This design was run with a modified .lib file in place of the original IHP SG13G2 PDK's. Gate delays, capacitances and power were changed (see the excerpt below), so these are not the results of the original IHP SG13G2. The PDK's .lef, .gds and wire RC files are unchanged.

**config.mk**
```make
export PLATFORM = ihp-sg13g2
export DESIGN_NAME = embcpu_nios2_qsys_0_oci_dct_packer_flat
export DESIGN_NICKNAME = d
export VERILOG_FILES = /design/src/rtl/embcpu_nios2_qsys_0_oci_dct_packer_if.sv /design/src/rtl/embcpu_nios2_qsys_0_oci_dct_packer.sv /design/src/flat_wrapper.sv
export SDC_FILE = /design/constraint.sdc
export NUM_CORES = 1
export LEC_CHECK = 0
export BUFFER_PORTS_ARGS = -buffer_cell sg13g2_buf_2
export CAP_MARGIN = 20
export CELL_PAD_IN_SITES_DETAIL_PLACEMENT = 0
export CELL_PAD_IN_SITES_GLOBAL_PLACEMENT = 2
export CORE_UTILIZATION = 40
export CTS_BUF_LIST = sg13g2_buf_8
export DETAILED_ROUTE_END_ITERATION = 12
export LIB_FILES = /design/modified/sg13g2_stdcell_typ_1p20V_25C.lib
export PLACE_DENSITY = 0.95
export SETUP_SLACK_MARGIN = 0.5
export SKIP_CTS_REPAIR_TIMING = 1
export SLEW_MARGIN = 10
export SYNTH_ARGS = -nofsm -noshare
export SYNTH_HDL_FRONTEND = slang
export SYNTH_SLANG_ARGS = --single-unit
```
**constraint.sdc**
```tcl
create_clock -name clk -period 1.8 [get_ports clk]
set_clock_uncertainty 0.15 [all_clocks]
set_input_delay 0.36 -clock clk [delete_from_list [all_inputs] [get_ports clk]]
set_output_delay 0.36 -clock clk [all_outputs]
set_load 0.05 [all_outputs]
```
**src/rtl/embcpu_nios2_qsys_0_oci_dct_packer_if.sv**
```systemverilog
// Handshake and status bundle between the branch-direction code source,
// the packer and the downstream trace FIFO.
interface embcpu_nios2_qsys_0_oci_dct_packer_if;
  logic        trc_on;
  logic        dct_in_valid;
  logic [1:0]  dct_in_code;
  logic        flush;
  logic        overflow_clr;
  logic        frame_ready;
  logic        frame_valid;
  logic [35:0] frame_data;
  logic [29:0] dct_buffer;
  logic [3:0]  dct_count;
  logic        overflow;

  modport master (
    output trc_on, dct_in_valid, dct_in_code, flush, overflow_clr, frame_ready,
    input  frame_valid, frame_data, dct_buffer, dct_count, overflow
  );

  modport slave (
    input  trc_on, dct_in_valid, dct_in_code, flush, overflow_clr, frame_ready,
    output frame_valid, frame_data, dct_buffer, dct_count, overflow
  );
endinterface

```
**src/rtl/embcpu_nios2_qsys_0_oci_dct_packer.sv**
```systemverilog
// Packs 2-bit branch-direction codes into 36-bit trace frames
// {2'b10, count, buffer}. Up to 15 codes per frame; a flush emits a partial
// frame. One output frame register with valid/ready handshake; codes that
// arrive while both the accumulator and the output slot are full are dropped
// and recorded in a sticky overflow flag.
module embcpu_nios2_qsys_0_oci_dct_packer (
  input  logic clk,
  input  logic reset,
  embcpu_nios2_qsys_0_oci_dct_packer_if.slave bus
);

  // Shift a new code in at the LSB end; oldest code drifts upward.
  function automatic logic [29:0] shift_in(input logic [29:0] b, input logic [1:0] c);
    return {b[27:0], c};
  endfunction

  // Registered state
  logic [29:0] buf_p1;
  logic [3:0]  cnt_p1;
  logic        flush_pend_p1;
  logic        vld_p1;
  logic [35:0] frame_p1;
  logic        overflow_p1;

  // Combinational view of this cycle
  logic        slot_free;
  logic        code_in;
  logic        full;
  logic        flush_pend_p0;
  logic [29:0] buf_p0;
  logic [3:0]  cnt_p0;
  logic        emit;
  logic        drop;
  logic [29:0] buf_nxt;
  logic [3:0]  cnt_nxt;
  logic        flush_pend_nxt;

  // Stage p0: append the offered code (acc'), decide emit/drop, next accumulator.
  always_comb begin
    slot_free     = !vld_p1 || bus.frame_ready;
    code_in       = bus.trc_on && bus.dct_in_valid;
    full          = (cnt_p1 == 4'd15);
    flush_pend_p0 = flush_pend_p1 || bus.flush;

    buf_p0 = buf_p1;
    cnt_p0 = cnt_p1;
    if (code_in && !full) begin
      buf_p0 = shift_in(buf_p1, bus.dct_in_code);
      cnt_p0 = cnt_p1 + 4'd1;
    end

    emit = slot_free && ((cnt_p0 == 4'd15) || (flush_pend_p0 && (cnt_p0 != 4'd0)));
    drop = code_in && full && !slot_free;

    buf_nxt = buf_p0;
    cnt_nxt = cnt_p0;
    if (emit) begin
      buf_nxt = '0;
      cnt_nxt = '0;
      // A full accumulator leaves as-is; the incoming code starts the next frame.
      if (code_in && full) begin
        buf_nxt = {28'd0, bus.dct_in_code};
        cnt_nxt = 4'd1;
      end
    end

    // An empty flush is simply consumed; otherwise it waits for a free slot.
    flush_pend_nxt = emit ? 1'b0 : (flush_pend_p0 && (cnt_p0 != 4'd0));
  end

  // Stage p1: accumulator, output frame slot and sticky overflow registers.
  always_ff @(posedge clk) begin
    if (reset) begin
      buf_p1        <= '0;
      cnt_p1        <= '0;
      flush_pend_p1 <= 1'b0;
      vld_p1        <= 1'b0;
      frame_p1      <= '0;
      overflow_p1   <= 1'b0;
    end else begin
      buf_p1        <= buf_nxt;
      cnt_p1        <= cnt_nxt;
      flush_pend_p1 <= flush_pend_nxt;
      if (emit) begin
        vld_p1   <= 1'b1;
        frame_p1 <= {2'b10, cnt_p0, buf_p0};
      end else if (bus.frame_ready) begin
        vld_p1 <= 1'b0;
      end
      if (drop) begin
        overflow_p1 <= 1'b1;
      end else if (bus.overflow_clr) begin
        overflow_p1 <= 1'b0;
      end
    end
  end

  assign bus.frame_valid = vld_p1;
  assign bus.frame_data  = frame_p1;
  assign bus.dct_buffer  = buf_p1;
  assign bus.dct_count   = cnt_p1;
  assign bus.overflow    = overflow_p1;

endmodule
```
**src/flat_wrapper.sv**
```systemverilog
// flat-port wrapper written by rule: the top's interface ports become plain ports
module embcpu_nios2_qsys_0_oci_dct_packer_flat 
  (clk, reset, bus_trc_on, bus_dct_in_valid, bus_dct_in_code, bus_flush, bus_overflow_clr, bus_frame_ready, bus_frame_valid, bus_frame_data, bus_dct_buffer, bus_dct_count, bus_overflow);
  embcpu_nios2_qsys_0_oci_dct_packer_if bus_i ();
  input  logic clk;
  input  logic reset;
  input wire logic [$bits(bus_i.trc_on)-1:0] bus_trc_on;
  input wire logic [$bits(bus_i.dct_in_valid)-1:0] bus_dct_in_valid;
  input wire logic [$bits(bus_i.dct_in_code)-1:0] bus_dct_in_code;
  input wire logic [$bits(bus_i.flush)-1:0] bus_flush;
  input wire logic [$bits(bus_i.overflow_clr)-1:0] bus_overflow_clr;
  input wire logic [$bits(bus_i.frame_ready)-1:0] bus_frame_ready;
  output wire logic [$bits(bus_i.frame_valid)-1:0] bus_frame_valid;
  output wire logic [$bits(bus_i.frame_data)-1:0] bus_frame_data;
  output wire logic [$bits(bus_i.dct_buffer)-1:0] bus_dct_buffer;
  output wire logic [$bits(bus_i.dct_count)-1:0] bus_dct_count;
  output wire logic [$bits(bus_i.overflow)-1:0] bus_overflow;
  assign bus_i.trc_on = bus_trc_on;
  assign bus_i.dct_in_valid = bus_dct_in_valid;
  assign bus_i.dct_in_code = bus_dct_in_code;
  assign bus_i.flush = bus_flush;
  assign bus_i.overflow_clr = bus_overflow_clr;
  assign bus_i.frame_ready = bus_frame_ready;
  assign bus_frame_valid = bus_i.frame_valid;
  assign bus_frame_data = bus_i.frame_data;
  assign bus_dct_buffer = bus_i.dct_buffer;
  assign bus_dct_count = bus_i.dct_count;
  assign bus_overflow = bus_i.overflow;
  embcpu_nios2_qsys_0_oci_dct_packer u_core (.clk(clk), .reset(reset), .bus(bus_i));
endmodule
```
**ihp-sg13g2_excerpts/config.mk**
```make
# Some lines of ihp-sg13g2/config.mk
# The design's config.mk overrides what is set with ?=.
export DONT_USE_CELLS += \
sg13g2_lgcp_1 \
sg13g2_sighold \
sg13g2_slgcp_1 \
sg13g2_dfrbp_2
export IO_PLACER_V ?= Metal2
export IO_PLACER_H ?= Metal3
export MIN_ROUTING_LAYER    ?= Metal2
export MAX_ROUTING_LAYER    ?= Metal5
```
**ihp-sg13g2_excerpts/tech.lef**
```lef
# Some lines of ihp-sg13g2/lef/sg13g2_tech.lef
LAYER Metal2
  TYPE ROUTING ;
  DIRECTION VERTICAL ;
  PITCH 0.48 ;
  WIDTH 0.20 ;
END Metal2
LAYER Metal3
  TYPE ROUTING ;
  DIRECTION HORIZONTAL ;
  PITCH 0.42 ;
  WIDTH 0.20 ;
END Metal3
LAYER Metal4
  TYPE ROUTING ;
  DIRECTION VERTICAL ;
  PITCH 0.48 ;
  WIDTH 0.20 ;
END Metal4
LAYER Metal5
  TYPE ROUTING ;
  DIRECTION HORIZONTAL ;
  PITCH 0.42 ;
  WIDTH 0.20 ;
END Metal5
# Some lines of ihp-sg13g2/lef/sg13g2_stdcell.lef
SITE CoreSite
  CLASS CORE ;
  SIZE 0.48 BY 3.78 ;
END CoreSite
```
**ihp-sg13g2_excerpts/setRC.tcl**
```tcl
# Some lines of ihp-sg13g2/setRC.tcl
# kohm/um and pF/um, for estimates until the routed wires are extracted.
set_layer_rc -layer Metal2 -resistance 2.53519E-03 -capacitance 1.69121E-04
set_layer_rc -layer Metal3 -resistance 1.54329E-03 -capacitance 1.82832E-04
set_layer_rc -layer Metal4 -resistance 6.31424E-04 -capacitance 1.66454E-04
set_layer_rc -layer Metal5 -resistance 6.84051E-04 -capacitance 8.57431E-05
set_wire_rc -signal -resistance 2.07259E-03 -capacitance 1.73072E-04
set_wire_rc -clock -resistance 2.48603E-03 -capacitance 1.44812E-04
```
**ihp-sg13g2_excerpts/modified/cells.lib**
```liberty
/* modified .lib (not the original values) */
/* Excerpt of the modified library that the flow read. Cells: for some kinds of gate, the type with
   the most instances after synthesis (run 1). Some cells of the worst setup path after synthesis
   (run 1) are included. Some of that path's arcs have their delay table, with only the index points
   near the path's slews and loads. Where several tables fit an arc's edges, the slowest sets its
   delay; tables that set no delay on this path are left out. The other tables are samples, cut to
   their first index points. Other cells, attributes and tables are omitted. */
/* /design/modified/sg13g2_stdcell_typ_1p20V_25C.lib (modified) */
library (sg13g2_stdcell_typ_1p20V_25C) {
  delay_model : table_lookup;
  capacitive_load_unit (1,pf);
  leakage_power_unit : "1pW";
  time_unit : "1ns";
  voltage_unit : "1V";
  nom_voltage : 1.2;
  power_lut_template (POWER_7x7ds1) {
    variable_1 : input_transition_time;
    variable_2 : total_output_net_capacitance;
  }
  lu_table_template (TIMING_DELAY_7x7ds1) {
    variable_1 : input_net_transition;
    variable_2 : total_output_net_capacitance;
  }
  power_lut_template (passive_POWER_7x1ds1) {
    variable_1 : input_transition_time;
  }
  cell (sg13g2_a21oi_1) {
    area : 9.072;
    cell_leakage_power : 62.9624;
    pin (Y) {
      direction : "output";
      function : "!((A1*A2)+B1)";
      timing () {
        related_pin : "A1";
        timing_sense : negative_unate;
        timing_type : combinational;
        cell_rise (TIMING_DELAY_7x7ds1) {
          index_1 ("0.0186, 0.0966, 0.174");
          index_2 ("0.001, 0.0234, 0.039");
          values ( \
            "0.0431574, 0.164407, 0.247237", \
            "0.066836, 0.194269, 0.277489", \
            "0.0797977, 0.219376, 0.303655" \
          );
        }
      }
    }
    pin (A1) {
      direction : "input";
      capacitance : 0.00262211;
    }
    pin (A2) {
      direction : "input";
      capacitance : 0.00265306;
    }
    pin (B1) {
      direction : "input";
      capacitance : 0.00250411;
    }
  }
  cell (sg13g2_and2_1) {
    area : 9.072;
    cell_leakage_power : 90.8226;
    pin (X) {
      direction : "output";
      function : "(A*B)";
      timing () {
        related_pin : "A";
        timing_sense : positive_unate;
        timing_type : combinational;
        cell_rise (TIMING_DELAY_7x7ds1) {
          index_1 ("0.0186, 0.0966");
          index_2 ("0.001, 0.0234");
          values ( \
            "0.0709383, 0.144538", \
            "0.105381, 0.180022" \
          );
        }
      }
    }
    pin (A) {
      direction : "input";
      capacitance : 0.00221203;
    }
    pin (B) {
      direction : "input";
      capacitance : 0.00220642;
    }
  }
  cell (sg13g2_buf_1) {
    area : 7.2576;
    cell_leakage_power : 86.0473;
    pin (X) {
      direction : "output";
      function : "A";
    }
    pin (A) {
      direction : "input";
      capacitance : 0.00185598;
    }
  }
  cell (sg13g2_buf_8) {
    area : 23.5872;
    pin (X) {
      direction : "output";
      function : "A";
      timing () {
        related_pin : "A";
        timing_sense : positive_unate;
        timing_type : combinational;
        cell_rise (TIMING_DELAY_7x7ds1) {
          index_1 ("0.0186, 0.0966, 0.174");
          index_2 ("0.001, 0.1872, 0.312");
          values ( \
            "0.0430202, 0.0991075, 0.132885", \
            "0.0721324, 0.129125, 0.162788", \
            "0.0910725, 0.149577, 0.183168" \
          );
        }
      }
    }
    pin (A) {
      direction : "input";
      capacitance : 0.00702394;
    }
  }
  cell (sg13g2_dfrbpq_1) {
    area : 48.9888;
    cell_leakage_power : 571.778;
    pin (Q) {
      direction : "output";
      function : "IQ";
      timing () {
        related_pin : "CLK";
        timing_sense : non_unate;
        timing_type : rising_edge;
        cell_rise (TIMING_DELAY_7x7ds1) {
          index_1 ("0.0186, 0.0966");
          index_2 ("0.039, 0.0648");
          values ( \
            "0.28871, 0.367049", \
            "0.330416, 0.408364" \
          );
        }
      }
    }
    pin (CLK) {
      direction : "input";
      capacitance : 0.0026312;
      internal_power () {
        rise_power (passive_POWER_7x1ds1) {
          index_1 ("0.0186, 0.0966");
          values ( \
            "0.00872697, 0.0084218" \
          );
        }
      }
    }
    pin (D) {
      direction : "input";
      capacitance : 0.00134864;
    }
    pin (RESET_B) {
      direction : "input";
      capacitance : 0.00483233;
    }
    ff (IQ,IQN) {
      clear : "RESET_B'";
      clocked_on : "CLK";
      next_state : "D";
    }
  }
  cell (sg13g2_inv_1) {
    area : 5.4432;
    cell_leakage_power : 68.0435;
    pin (Y) {
      direction : "output";
      function : "!(A)";
      timing () {
        related_pin : "A";
        timing_sense : negative_unate;
        timing_type : combinational;
        cell_rise (TIMING_DELAY_7x7ds1) {
          index_1 ("0.0186, 0.0966");
          index_2 ("0.001, 0.0234, 0.039");
          values ( \
            "0.0242663, 0.100178, 0.151202", \
            "0.0470034, 0.150307, 0.203364" \
          );
        }
      }
    }
    pin (A) {
      direction : "input";
      capacitance : 0.00318287;
    }
  }
  cell (sg13g2_mux2_1) {
    area : 18.144;
    cell_leakage_power : 150.267;
    pin (X) {
      direction : "output";
      function : "(!S*A0)+(S*A1)";
      timing () {
        related_pin : "S";
        timing_sense : negative_unate;
        timing_type : combinational;
        when : "(A0 * !A1)";
        cell_fall (TIMING_DELAY_7x7ds1) {
          index_1 ("0.0186, 0.0966, 0.174");
          index_2 ("0.001, 0.0234");
          values ( \
            "0.099797, 0.147372", \
            "0.123834, 0.171358", \
            "0.139152, 0.18659" \
          );
        }
      }
      internal_power () {
        related_pin : "S";
        rise_power (POWER_7x7ds1) {
          index_1 ("0.0186, 0.0966");
          index_2 ("0.001, 0.0234, 0.039");
          values ( \
            "0.00580913, 0.00605272, 0.00607032", \
            "0.00575068, 0.00598191, 0.00601928" \
          );
        }
      }
    }
    pin (A0) {
      direction : "input";
      capacitance : 0.00272494;
    }
    pin (A1) {
      direction : "input";
      capacitance : 0.00282692;
    }
    pin (S) {
      direction : "input";
      capacitance : 0.0049493;
    }
  }
  cell (sg13g2_nand2_1) {
    area : 7.2576;
    cell_leakage_power : 51.1847;
    pin (Y) {
      direction : "output";
      function : "!(A*B)";
    }
    pin (A) {
      direction : "input";
      capacitance : 0.00259734;
    }
    pin (B) {
      direction : "input";
      capacitance : 0.00268031;
    }
  }
  cell (sg13g2_nand4_1) {
    area : 10.8864;
    pin (Y) {
      direction : "output";
      function : "!(A*B*C*D)";
      timing () {
        related_pin : "C";
        timing_sense : negative_unate;
        timing_type : combinational;
        cell_fall (TIMING_DELAY_7x7ds1) {
          index_1 ("0.0966, 0.174, 0.3294");
          index_2 ("0.001, 0.0234");
          values ( \
            "0.139437, 0.381846", \
            "0.163275, 0.416516", \
            "0.198485, 0.478788" \
          );
        }
      }
    }
    pin (A) {
      direction : "input";
      capacitance : 0.00258393;
    }
    pin (B) {
      direction : "input";
      capacitance : 0.00270931;
    }
    pin (C) {
      direction : "input";
      capacitance : 0.00272616;
    }
    pin (D) {
      direction : "input";
      capacitance : 0.00269941;
    }
  }
  cell (sg13g2_nor2_1) {
    area : 7.2576;
    cell_leakage_power : 73.8019;
    pin (Y) {
      direction : "output";
      function : "!(A+B)";
      internal_power () {
        related_pin : "B";
        rise_power (POWER_7x7ds1) {
          index_1 ("0.0186, 0.0966");
          index_2 ("0.001, 0.0234, 0.039");
          values ( \
            "0.0019538, 0.00231924, 0.00232143", \
            "0.00188083, 0.00209769, 0.00212875" \
          );
        }
      }
    }
    pin (A) {
      direction : "input";
      capacitance : 0.00246295;
    }
    pin (B) {
      direction : "input";
      capacitance : 0.00236444;
    }
  }
  cell (sg13g2_nor3_2) {
    area : 16.3296;
    pin (Y) {
      direction : "output";
      function : "!(A+B+C)";
      timing () {
        related_pin : "C";
        timing_sense : negative_unate;
        timing_type : combinational;
        cell_fall (TIMING_DELAY_7x7ds1) {
          index_1 ("0.0186, 0.0966, 0.174");
          index_2 ("0.001, 0.0468, 0.078");
          values ( \
            "0.0216966, 0.0742884, 0.108516", \
            "0.0429566, 0.120246, 0.157292", \
            "0.0538467, 0.154635, 0.198115" \
          );
        }
      }
    }
    pin (A) {
      direction : "input";
      capacitance : 0.00466535;
    }
    pin (B) {
      direction : "input";
      capacitance : 0.00465896;
    }
    pin (C) {
      direction : "input";
      capacitance : 0.0045132;
    }
  }
  cell (sg13g2_o21ai_1) {
    area : 9.072;
    cell_leakage_power : 82.316;
    pin (Y) {
      direction : "output";
      function : "!((A1+A2)*B1)";
      timing () {
        related_pin : "A1";
        timing_sense : negative_unate;
        timing_type : combinational;
        cell_rise (TIMING_DELAY_7x7ds1) {
          index_1 ("0.0186, 0.0966");
          index_2 ("0.001, 0.0234, 0.039");
          values ( \
            "0.0568153, 0.190083, 0.281336", \
            "0.0810461, 0.217627, 0.309121" \
          );
        }
      }
    }
    pin (A1) {
      direction : "input";
      capacitance : 0.00266352;
    }
    pin (A2) {
      direction : "input";
      capacitance : 0.00263907;
    }
    pin (B1) {
      direction : "input";
      capacitance : 0.00253561;
    }
  }
  cell (sg13g2_or2_1) {
    area : 9.072;
    cell_leakage_power : 65.4901;
    pin (X) {
      direction : "output";
      function : "(A+B)";
      timing () {
        related_pin : "A";
        timing_sense : positive_unate;
        timing_type : combinational;
        cell_rise (TIMING_DELAY_7x7ds1) {
          index_1 ("0.0186, 0.0966, 0.174");
          index_2 ("0.001, 0.0234, 0.039");
          values ( \
            "0.0467844, 0.101543, 0.137592", \
            "0.0776302, 0.132823, 0.168917", \
            "0.0975225, 0.153437, 0.189496" \
          );
        }
      }
    }
    pin (A) {
      direction : "input";
      capacitance : 0.00199969;
    }
    pin (B) {
      direction : "input";
      capacitance : 0.00186067;
    }
  }
  cell (sg13g2_tiehi) {
    area : 7.2576;
    cell_leakage_power : 67.3567;
    pin (L_HI) {
      direction : "output";
      function : "1";
    }
  }
  cell (sg13g2_xnor2_1) {
    area : 14.5152;
    cell_leakage_power : 165.552;
    pin (Y) {
      direction : "output";
      function : "!(A^B)";
      timing () {
        related_pin : "A";
        timing_sense : non_unate;
        timing_type : combinational;
        cell_rise (TIMING_DELAY_7x7ds1) {
          index_1 ("0.0186, 0.0966, 0.174");
          index_2 ("0.001, 0.0234");
          values ( \
            "0.0669072, 0.22929", \
            "0.100783, 0.268857", \
            "0.121828, 0.303031" \
          );
        }
      }
    }
    pin (A) {
      direction : "input";
      capacitance : 0.0059591;
    }
    pin (B) {
      direction : "input";
      capacitance : 0.00539361;
    }
  }
}
```
Results with the modified .lib:
Word level (Yosys, flattened, before mapping)
Index checks and enable logic that the tools add are counted.
{"block": "totals", "in_bits": 9, "ff_bits": 72, "output_inout_bits": 72}
{"block": "classes", "n_reduce_logical": 16, "n_mux": 10, "addsub": 1, "n_eq_ne": 2}
{"op": "$mux 30", "count": 2}
{"op": "$eq 4x4->1 const B", "count": 2}
{"op": "$mux 4", "count": 2}
{"op": "$logic_and 1x1->1", "count": 6}
{"op": "$mux 1", "count": 5}
{"op": "$add 4x1->4 const B", "count": 1}
{"op": "$reduce_bool 2->1", "count": 2}
{"op": "$reduce_bool 4->1", "count": 1}
{"op": "$logic_not 1->1", "count": 3}
{"op": "$logic_or 1x1->1", "count": 3}
{"op": "$mux 2", "count": 1}
{"op": "$reduce_or 2->1", "count": 1}

Logic depth before layout (Yosys ltp)
Gate-level depths: netlist (run 1).
{"block": "depth", "ltp_word": 9, "depth_mapped": 7, "depth_no_buf": 5}

Least setup slack after synthesis (run 1)
OpenSTA, ideal clock, no wires.
{"block": "synth_path", "path_type": "register -> register", "from": "register u_core.cnt_p1[1] (netlist: u_core.bus.dct_count[1])", "to": "register u_core.frame_p1[16] (netlist: u_core.bus.frame_data[16])", "path_slack_ns": 0.470, "synth_period_minus_slack_ns": 1.330, "path_stages_with_launch": 8, "setup_time_ns": 0.137, "arrival_time_ns": 1.043, "n_path_buf": 2, "path_cell_list": "dfrbpq_1 -> nand4_1 -> nand3_1 -> buf_4 -> buf_8 -> mux2_1 -> nor2_1 -> nor3_2"}
{"block": "synth_via", "elab_chain_cells": 8, "elab_cells_between_ends": 11, "cone_classes": "add/sub (1); eq/ne (2); mux (2); reduce/logical (6)"}
{"element": "start: declaration", "line": "embcpu_nios2_qsys_0_oci_dct_packer.sv:19", "source": "logic [3:0] cnt_p1;"}
{"element": "start signal: assignment", "line": "embcpu_nios2_qsys_0_oci_dct_packer.sv:82", "source": "cnt_p1 <= cnt_nxt;"}
{"element": "parallel branches: the longest is 8 deep, another holds $add 4x1->4"}
{"element": "end signal: assignment", "line": "embcpu_nios2_qsys_0_oci_dct_packer.sv:86", "source": "frame_p1 <= {2'b10, cnt_p0, buf_p0};"}
{"element": "end: declaration", "line": "embcpu_nios2_qsys_0_oci_dct_packer.sv:22", "source": "logic [35:0] frame_p1;"}
Several ways; the timed one is not identified.
A chain may end at the register's enable or synchronous reset.

Worst setup path after layout (run 1)
{"block": "layout_path", "from": "input bus_dct_in_valid", "to": "register u_core.flush_pend_p1"}
{"block": "layout_via", "elab_chain_cells": 8, "elab_cells_between_ends": 9, "cone_classes": "eq/ne (1); mux (1); reduce/logical (7)"}
{"element": "start: declaration", "line": "flat_wrapper.sv:8", "source": "input wire logic [$bits(bus_i.dct_in_valid)-1:0] bus_dct_in_valid;"}
{"element": "$logic_and 1x1->1 *", "line": "embcpu_nios2_qsys_0_oci_dct_packer.sv:41", "source": "code_in = bus.trc_on && bus.dct_in_valid;"}
{"element": "$logic_and 1x1->1 *", "line": "embcpu_nios2_qsys_0_oci_dct_packer.sv:47", "source": "if (code_in && !full) begin"}
{"element": "$mux 4 *", "line": "embcpu_nios2_qsys_0_oci_dct_packer.sv:47"}
{"element": "$reduce_bool 4->1", "line": "embcpu_nios2_qsys_0_oci_dct_packer.sv:52, embcpu_nios2_qsys_0_oci_dct_packer.sv:68"}
{"element": "$logic_and 1x1->1", "line": "embcpu_nios2_qsys_0_oci_dct_packer.sv:52, embcpu_nios2_qsys_0_oci_dct_packer.sv:68"}
{"element": "$logic_or 1x1->1", "line": "embcpu_nios2_qsys_0_oci_dct_packer.sv:52", "source": "emit = slot_free && ((cnt_p0 == 4'd15) || (flush_pend_p0 && (cnt_p0 != 4'd0)));"}
{"element": "$logic_and 1x1->1", "line": "embcpu_nios2_qsys_0_oci_dct_packer.sv:52"}
{"element": "$reduce_or 2->1 (no source line)"}
{"element": "end signal: assignment", "line": "embcpu_nios2_qsys_0_oci_dct_packer.sv:83", "source": "flush_pend_p1 <= flush_pend_nxt;"}
{"element": "end: declaration", "line": "embcpu_nios2_qsys_0_oci_dct_packer.sv:20", "source": "logic flush_pend_p1;"}
Mark *: on every way between the ends. The rest lies on a longest branch, timed or not.

Use of the excerpt's cells after synthesis (run 1)
{"cell": "dfrbpq_1", "count": 72, "total_area_um2": 3527.2}
{"cell": "nor2_1", "count": 68, "total_area_um2": 493.5}
{"cell": "and2_1", "count": 31, "total_area_um2": 281.2}
{"cell": "mux2_1", "count": 28, "total_area_um2": 508.0}
{"cell": "nor3_2", "count": 13, "total_area_um2": 212.3}
{"cell": "a21oi_1", "count": 9, "total_area_um2": 81.6}
{"cell": "buf_1", "count": 8, "total_area_um2": 58.1}
{"cell": "nand2_1", "count": 8, "total_area_um2": 58.1}
{"cell": "inv_1", "count": 7, "total_area_um2": 38.1}
{"cell": "buf_8", "count": 5, "total_area_um2": 117.9}
{"cell": "o21ai_1", "count": 4, "total_area_um2": 36.3}
{"cell": "or2_1", "count": 2, "total_area_um2": 18.1}
{"cell": "xnor2_1", "count": 1, "total_area_um2": 14.5}
{"cell": "nand4_1", "count": 1, "total_area_um2": 10.9}
{"cell": "tiehi", "count": 1, "total_area_um2": 7.3}
{"cell": "other types (11)", "count": 49, "total_area_um2": 473.5}
{"cell": "all cells", "count": 307, "total_area_um2": 5936.6}

Slew, load and delay along the worst setup path after synthesis (run 1)
OpenSTA, ideal clock, no wires.
{"block": "synth_path_start", "path_type": "register -> register", "launch_clk_at_ns": 0.0000}
{"cell": "dfrbpq_1", "arc": "CLK to Q", "edges": "rise to rise", "input_transition_ns": 0.0000, "fanout": 6, "output_load_pF": 0.0641, "arc_delay_ns": 0.3550, "out_arrival_ns": 0.3550}
{"cell": "nand4_1", "arc": "C to Y", "edges": "rise to fall", "input_transition_ns": 0.2902, "fanout": 1, "output_load_pF": 0.0026, "arc_delay_ns": 0.2088, "out_arrival_ns": 0.5638}
{"cell": "nand3_1", "arc": "C to Y", "edges": "fall to rise", "input_transition_ns": 0.1472, "fanout": 1, "output_load_pF": 0.0032, "arc_delay_ns": 0.1089, "out_arrival_ns": 0.6727}
{"cell": "buf_4", "arc": "A to X", "edges": "rise to rise", "input_transition_ns": 0.0765, "fanout": 7, "output_load_pF": 0.0341, "arc_delay_ns": 0.0994, "out_arrival_ns": 0.7722}
{"cell": "buf_8", "arc": "A to X", "edges": "rise to rise", "input_transition_ns": 0.0403, "fanout": 10, "output_load_pF": 0.0500, "arc_delay_ns": 0.0659, "out_arrival_ns": 0.8381}
{"cell": "mux2_1", "arc": "S to X", "edges": "rise to fall", "input_transition_ns": 0.0299, "fanout": 2, "output_load_pF": 0.0045, "arc_delay_ns": 0.1106, "out_arrival_ns": 0.9487}
{"cell": "nor2_1", "arc": "B to Y", "edges": "fall to rise", "input_transition_ns": 0.0324, "fanout": 1, "output_load_pF": 0.0046, "arc_delay_ns": 0.0608, "out_arrival_ns": 1.0096}
{"cell": "nor3_2", "arc": "C to Y", "edges": "rise to fall", "input_transition_ns": 0.0586, "fanout": 1, "output_load_pF": 0.0014, "arc_delay_ns": 0.0331, "out_arrival_ns": 1.0427}
{"block": "synth_path_end", "arrival_time_ns": 1.0427, "required_time_ns": 1.5130, "path_slack_ns": 0.4703}

Results with the modified .lib:
==> results of run 1 <==
==> cells in the mapped netlist (2+ instances only) <==
library cell / instances
and2_1: 31
buf_8: 5
buf_1: 8
nand2b_1: 3
nor3_2: 13
o21ai_1: 4
nor3_1: 26
inv_1: 7
buf_2: 5
buf_4: 3
a22oi_1: 2
nand2_1: 8
or2_1: 2
nor2_1: 68
a21oi_1: 9
mux2_1: 28
nand3_1: 5
dfrbpq_1: 72
==> layer usage <==
layer,share of wire,up-vias
Metal5,0,-
Metal4,0.015,0
Metal3,0.41,37
Metal2,0.57,1148
Metal1,-,1449
==> registers in the layout, indices dropped and copies added, names as in the netlist <==
register and flops:
u_core.bus.frame_data 35, u_core.bus.dct_buffer 30, u_core.bus.dct_count 4, u_core.bus.frame_valid 1
u_core.bus.overflow 1, u_core.flush_pend_p1 1
==> logic make-up after synthesis <==
kind of cell / synth area share
xor gates and xnor gates: 0.00245
buffers and inverters: 0.0510
and+or+nand+nor: 0.236
muxes: 0.0856
DFF: 0.594
other: 0.00245
AOI/OAI and AO/OA: 0.0281
==> area by class of cell <==
type                    instances  share of cell area
clock buffers                  17              0.0484
inverters                       7             0.00460
repair buffers                154               0.179
flip-flops and latches         72               0.427
multi-input cells             205               0.268
clock inverters                14             0.00920
tie cells                      73              0.0640
==> through the flow <==
step / utilization / hold WS, ns / area (µm²) / power [W]
6_report: 0.582 / 0.164 / 8280 / 0.00344
5_1_grt: 0.582 / 0.175 / 8280 / 0.00358
4_1_cts: 0.536 / 0.161 / 7620 / 0.00339
3_5_place_dp: 0.502 / 0.154 / 7150 / 0.00215
3_3_place_gp: 0.502 / 0.149 / 7150 / 0.00214
2_1_floorplan: - / 0.227 / 6460 / 0.00206
==> final timing paths <==
kind / from / to / cells after the start
min reg2reg: u_core.bus.frame_data[35] / u_core.bus.frame_data[35] / 2
min: u_core.bus.frame_data[35] / u_core.bus.frame_data[35] / 2
max reg2reg: u_core.bus.dct_count[3] / u_core.flush_pend_p1 / 14
max: bus_dct_in_valid / u_core.flush_pend_p1 / 14
==> worst reg2reg max path: stages, from the launching register on <==
cell and delay (ns):
dfrbpq_2 0.22, buf_2 0.07, nor3_2 0.03, a21o_1 0.12, buf_1 0.06, buf_1 0.04, buf_1 0.05, buf_1 0.05
buf_1 0.05, buf_1 0.05, buf_1 0.05, buf_1 0.05, buf_1 0.05, buf_1 0.05, nor3_1 0.08
==> power by group through the flow <==
stage | clock network [W] | registers (W) | logic [W]
after detailed placement | 0 | 0.00181 | 0.000333
final | 0.00123 | 0.00180 | 0.000415
after global placement | 0 | 0.00181 | 0.000330
after global routing | 0.00132 | 0.00180 | 0.000450
after CTS | 0.00125 | 0.00180 | 0.000334
after floorplan | 0 | 0.00191 | 0.000149
==> results.py, run 1 <==
metrics = {
    "critical_path": {
        "worstPathRequired_ns": 1.66,
        "crit_buf_inv": 11,
        "crit_type": "in2reg",
        "end_kind": "flip-flop",
        "path_delay_family": "buffers and inverters",
        "crit_fanout": 4,
        "path_common_cell": "buf_1",
        "crit_arrival_ns": 1.18,
        "crit_path_top_delay_cell": "a21o_1",
        "startpoint_type": "input port",
        "cp_cell_sequence": "buf_2, a21oi_2, a21o_1, buf_1, buf_1, buf_1, buf_1, buf_1, buf_1, buf_1, buf_1, buf_1, buf_1, nor3_1",
        "rrSetupSlack_ns": 0.51,
        "cpPeakStageDelay_ns": 0.13,
    },
    "final_layout": {
        "final_common_cell": "buf_2",
        "area_growth_pct": 39.5,
        "multi_input_area_um2": 2220,
        "fin_nets": 539,
        "fill_cells": 793,
        "layout-drive-gt1-share": 0.304,
        "final_cell_mix": "buf_2 (90), tiehi (72), dfrbpq_1 (68), nor2_1 (57), buf_1 (49)",
        "stdcell_count": 542,
        "antenna_cells": 0,
        "area.sequential_um2": 3530,
    },
    "yosys": {
        "syn_area_um2": 5940,
        "synth_cells": 307,
        "synth_cell_types": 26,
        "synth_top_area_frac": 0.594,
        "yosysSeqAreaShare": 0.594,
        "synth_seq_cells": 72,
        "avgSynthCellArea_um2": 19.3,
        "yosys_warnings": 1,
        "synthTopCellsByArea": "dfrbpq_1 (59%), mux2_1 (8.6%), nor2_1 (8.3%), and2_1 (4.7%), nor3_1 (4.0%)",
        "ys.flop_type": "dfrbpq_1",
        "synth_top_cell_by_area": "dfrbpq_1",
    },
    "detailed_routing": {
        "wl_um": 11900,
        "routed_via_density": 4.86,
        "route.antenna.remaining_nets": 0,
        "routed-via-count": 2634,
        "drt_pass1_iterations": 4,
        "wl_per_cell_um": 22.0,
        "wl_metal4_um": 177,
        "drcViolationCount": 0,
        "route.metal3.wl_um": 4950,
        "drt_iter0_markers": 141,
        "drt-metal2-wl_um": 6800,
    },
    "cts": {
        "numCtsBuffers": 17,
        "clk_latency_ns": 0.16,
        "clk_path_buf_depth": 2,
        "cts.sinks": 72,
        "cts_root_buf": "buf_8",
        "htree_levels": 4,
        "clkTransAtPathRegs_ns": 0.02,
        "cts_tree": "done",
    },
    "floorplanning": {
        "num_tap_cells": 0,
        "io_pins": 81,
        "die_h_um": 157,
        "die_w_um": 157,
        "core_area_um2": 14200,
        "dieArea_um2": 24600,
        "rows": 31,
        "initial_core_util": 0.417,
    },
    "outcome": {
        "violations": "max-fanout violations",
        "outcome": "finished, violations left",
    },
    "timing": {
        "rsz0062_at_grt": "yes",
        "tns_ns": 0,
        "worst_pin_slew_ns": 0.231,
        "min_period_ns": 1.32,
        "worst_slack_ns": 0.477,
        "slew-limit-headroom": 0.908,
        "period_share": 0.735,
        "drv_fanout": 1,
        "finalMaxSlewViolations": 0,
        "fmax_mhz": 756,
        "setup_viol": 0,
        "finalHoldViolCount": 0,
    },
    "power": {
        "p_leak_nw": 454,
        "seq_power_share": 0.523,
        "combPwrFrac": 0.120,
        "p_switching_w": 0.000707,
        "powerDensity_nw_per_um2": 416,
        "switching_share": 0.205,
        "p_clk_frac": 0.357,
        "peakVddDrop_v": 0.00453,
        "intPower_w": 0.00274,
    },
    "placement": {
        "routabilityCongestion": 0.487,
        "pre_cts_ws_ns": 0.247,
        "io_buffers": 79,
        "dp.cells": 468,
        "dp_hpwl_um": 8790,
    },
    "min_path": {
        "min_path_type": "reg2reg",
    },
    "grt": {
        "grt_use_metal4": 0,
        "gr-usage-all-layers": 0.0630,
        "metal3_usage": 0.0986,
        "use_metal2": 0.160,
        "grt_start_max_net_pins": 17,
        "grt_busiest_layer": "Metal2",
        "antenna_found_initial": 0,
        "gr-total-overflow": 0,
        "grt_pass1_wl_um": 17100,
        "grt_pass1_vias": 2663,
    },
    "run": {
        "maxCapViolations": 0,
    },
}
Power figures use the tool's default switching activity.
==> inputs of run 2 (changes only) <==
Settings changed: CORE_UTILIZATION 40 to 34, PLACE_DENSITY 0.95 to 0.91.
Clock period 1.8 ns to 1.1 ns, I/O delays scaled along.
Results with the modified .lib:
==> run 2 against run 1 <==
Net effect:
- the run ends with max-fanout violations, negative setup slack unresolved
- global-route usage down 0.27 points
- count of clock-buffer cells in the layout unchanged
- utilization rose by 4.0 points
- worst setup slack got worse by 0.61 ns
- via count increased by 7.6%
- total power is 75% higher
- worst hold slack got worse by 0.087 ns
- sequential share of layout area is 7.9 points lower
- sequential power increased by 66%
- critical path depth is 5 lower
- critical path type is now reg2reg
- highest routed layer unchanged
==> results.py, run 2 (synthesis results as in run 1) <==
metrics = {
    "timing": {
        "drv_fanout": 1,
        "setup_viol": 68,
        "fmax_mhz": 809,
        "rsz0062_at_grt": "yes",
        "worst_slack_ns": -0.136,
        "slew-limit-headroom": 0.941,
        "tns_ns": -6.67,
        "min_period_ns": 1.24,
        "period_share": 1.12,
        "finalMaxSlewViolations": 0,
        "worst_pin_slew_ns": 0.148,
        "holdWs_ns": 0.0768,
        "finalHoldViolCount": 0,
    },
    "grt": {
        "grt_pass1_vias": 2854,
        "grt_start_max_net_pins": 17,
        "antenna_found_initial": 0,
        "gr-total-overflow": 0,
        "grt_pass1_wl_um": 18900,
        "gr-usage-all-layers": 0.0603,
    },
    "final_layout": {
        "area_growth_pct": 77.1,
        "final_cell_mix": "buf_8 (109), buf_1 (84), tiehi (72), dfrbpq_2 (71), nor2_1 (35)",
        "fin_nets": 599,
        "layout-drive-gt1-share": 0.493,
        "largest_reg_flops": 35,
        "final_util": 0.622,
        "multi_input_area_um2": 2400,
        "fill_cells": 806,
        "final_common_cell": "buf_8",
        "fin_area_um2": 10500,
        "antenna_cells": 0,
        "area.sequential_um2": 3660,
    },
    "min_path": {
        "min_from": "reset",
        "hold_depth": 2,
        "min_path_type": "in2reg",
        "holdPathEnd": "u_core.bus.frame_data[5]",
    },
    "critical_path": {
        "end_kind": "flip-flop",
        "crit-reg2reg-launch": "u_core.bus.dct_count[2]",
        "crit_buf_inv": 4,
        "r2r_cells": 9,
        "crit_arrival_ns": 1.11,
        "cp_cell_sequence": "buf_8, nor3_2, a21o_1, a21oi_2, buf_1, nor2_2, buf_2, buf_2, and2_1",
        "rrSetupSlack_ns": -0.14,
        "cpPeakStageDelay_ns": 0.21,
        "startpoint_type": "flip-flop",
        "r2r_end": "u_core.bus.dct_count[2]",
        "crit_path_top_delay_cell": "dfrbpq_2",
        "crit_type": "reg2reg",
        "path_delay_family": "simple AND/OR/NAND/NOR gates",
        "path_common_cell": "buf_2",
        "worstPathRequired_ns": 0.98,
        "crit_fanout": 4,
    },
    "detailed_routing": {
        "route.antenna.remaining_nets": 0,
        "drcViolationCount": 0,
        "wl_um": 13600,
        "wl_per_cell_um": 22.7,
        "routed_via_density": 4.74,
        "routed-via-count": 2833,
        "drt_pass1_iterations": 4,
        "drt_iter0_markers": 121,
    },
    "floorplanning": {
        "core_area_um2": 16900,
        "die_h_um": 167,
        "io_pins": 81,
        "num_tap_cells": 0,
        "initial_core_util": 0.351,
        "dieArea_um2": 27900,
        "die_w_um": 167,
        "rows": 34,
    },
    "outcome": {
        "outcome": "finished, violations left",
        "violations": "max-fanout violations, negative setup slack",
    },
    "power": {
        "p_leak_nw": 548,
        "peakVddDrop_v": 0.0129,
        "powerDensity_nw_per_um2": 572,
    },
    "cts": {
        "numCtsBuffers": 17,
        "cts_tree": "done",
        "clk_latency_ns": 0.16,
        "clk_path_buf_depth": 2,
        "htree_levels": 4,
        "clkTransAtPathRegs_ns": 0.02,
        "cts_root_buf": "buf_8",
        "cts.sinks": 72,
    },
    "placement": {
        "routabilityCongestion": 0.492,
        "io_buffers": 79,
        "place_area_um2": 7560,
        "dp_hpwl_um": 9490,
    },
    "run": {
        "maxCapViolations": 0,
    },
}
==> run 2: changes by cell type in the layout (fill, tap and decap cells not counted), moves of 22 or more <==
cell and delta:
buf_1 +35, buf_2 -63, buf_8 +85, dfrbpq_1 -67, dfrbpq_2 +67, nor2_1 -22, nor2_2 +22
==> run 2: layout make-up <==
cell class,instances,area share
tie cells,73,0.0504
multi-input cells,205,0.229
flip-flops and latches,72,0.348
clock inverters,10,0.00518
repair buffers,214,0.326
inverters,7,0.00362
clock buffers,17,0.0381
==> run 2: routing by layer <==
| metal | up-vias | track usage | wire (µm) |
|---|---|---|---|
| Metal5 | - | 0 | 0 |
| Metal4 | 0 | 0 | 97 |
| Metal3 | 18 | 0.0955 | 5470 |
| Metal2 | 1244 | 0.152 | 8010 |
| Metal1 | 1571 | - | - |
==> run 2: worst max path at each step <==
stage / start / end / slack, ns / depth (start not counted)
after CTS: u_core.bus.dct_count[1] / u_core.bus.frame_data[13] / -0.20 / 7
after global placement: bus_dct_in_valid / u_core.bus.frame_data[11] / -0.16 / 8
final: u_core.bus.dct_count[2] / u_core.bus.dct_count[2] / -0.14 / 9
after floorplan: u_core.bus.dct_count[0] / u_core.bus.frame_data[17] / -0.08 / 7
after global routing: u_core.bus.dct_count[2] / u_core.bus.dct_buffer[12] / -0.19 / 9
after detailed placement: bus_dct_in_valid / u_core.bus.frame_data[11] / -0.19 / 8
==> run 2: worst register-to-register path, stage delays in order, from the launching register on <==
cell	delay (ns)
dfrbpq_2	0.21
buf_8	0.06
nor3_2	0.11
a21o_1	0.13
a21oi_2	0.07
buf_1	0.07
nor2_2	0.08
buf_2	0.08
buf_2	0.06
and2_1	0.09
==> run 2: through the flow <==
step	power, W	setup WS [ns]	instances
floorplan	0.00342	-0.0785	378
global placement	0.00357	-0.155	496
detailed placement	0.00358	-0.186	496
CTS	0.00560	-0.199	523
global route	0.00624	-0.186	598
finish	0.00601	-0.136	598
==> run 2: where the power goes <==
part           switching, W  internal (W)  total, W
logic              0.000457      0.000573   0.00103
clock network      0.000711       0.00128   0.00200
registers         0.0000494       0.00294   0.00299
total               0.00122       0.00480   0.00601
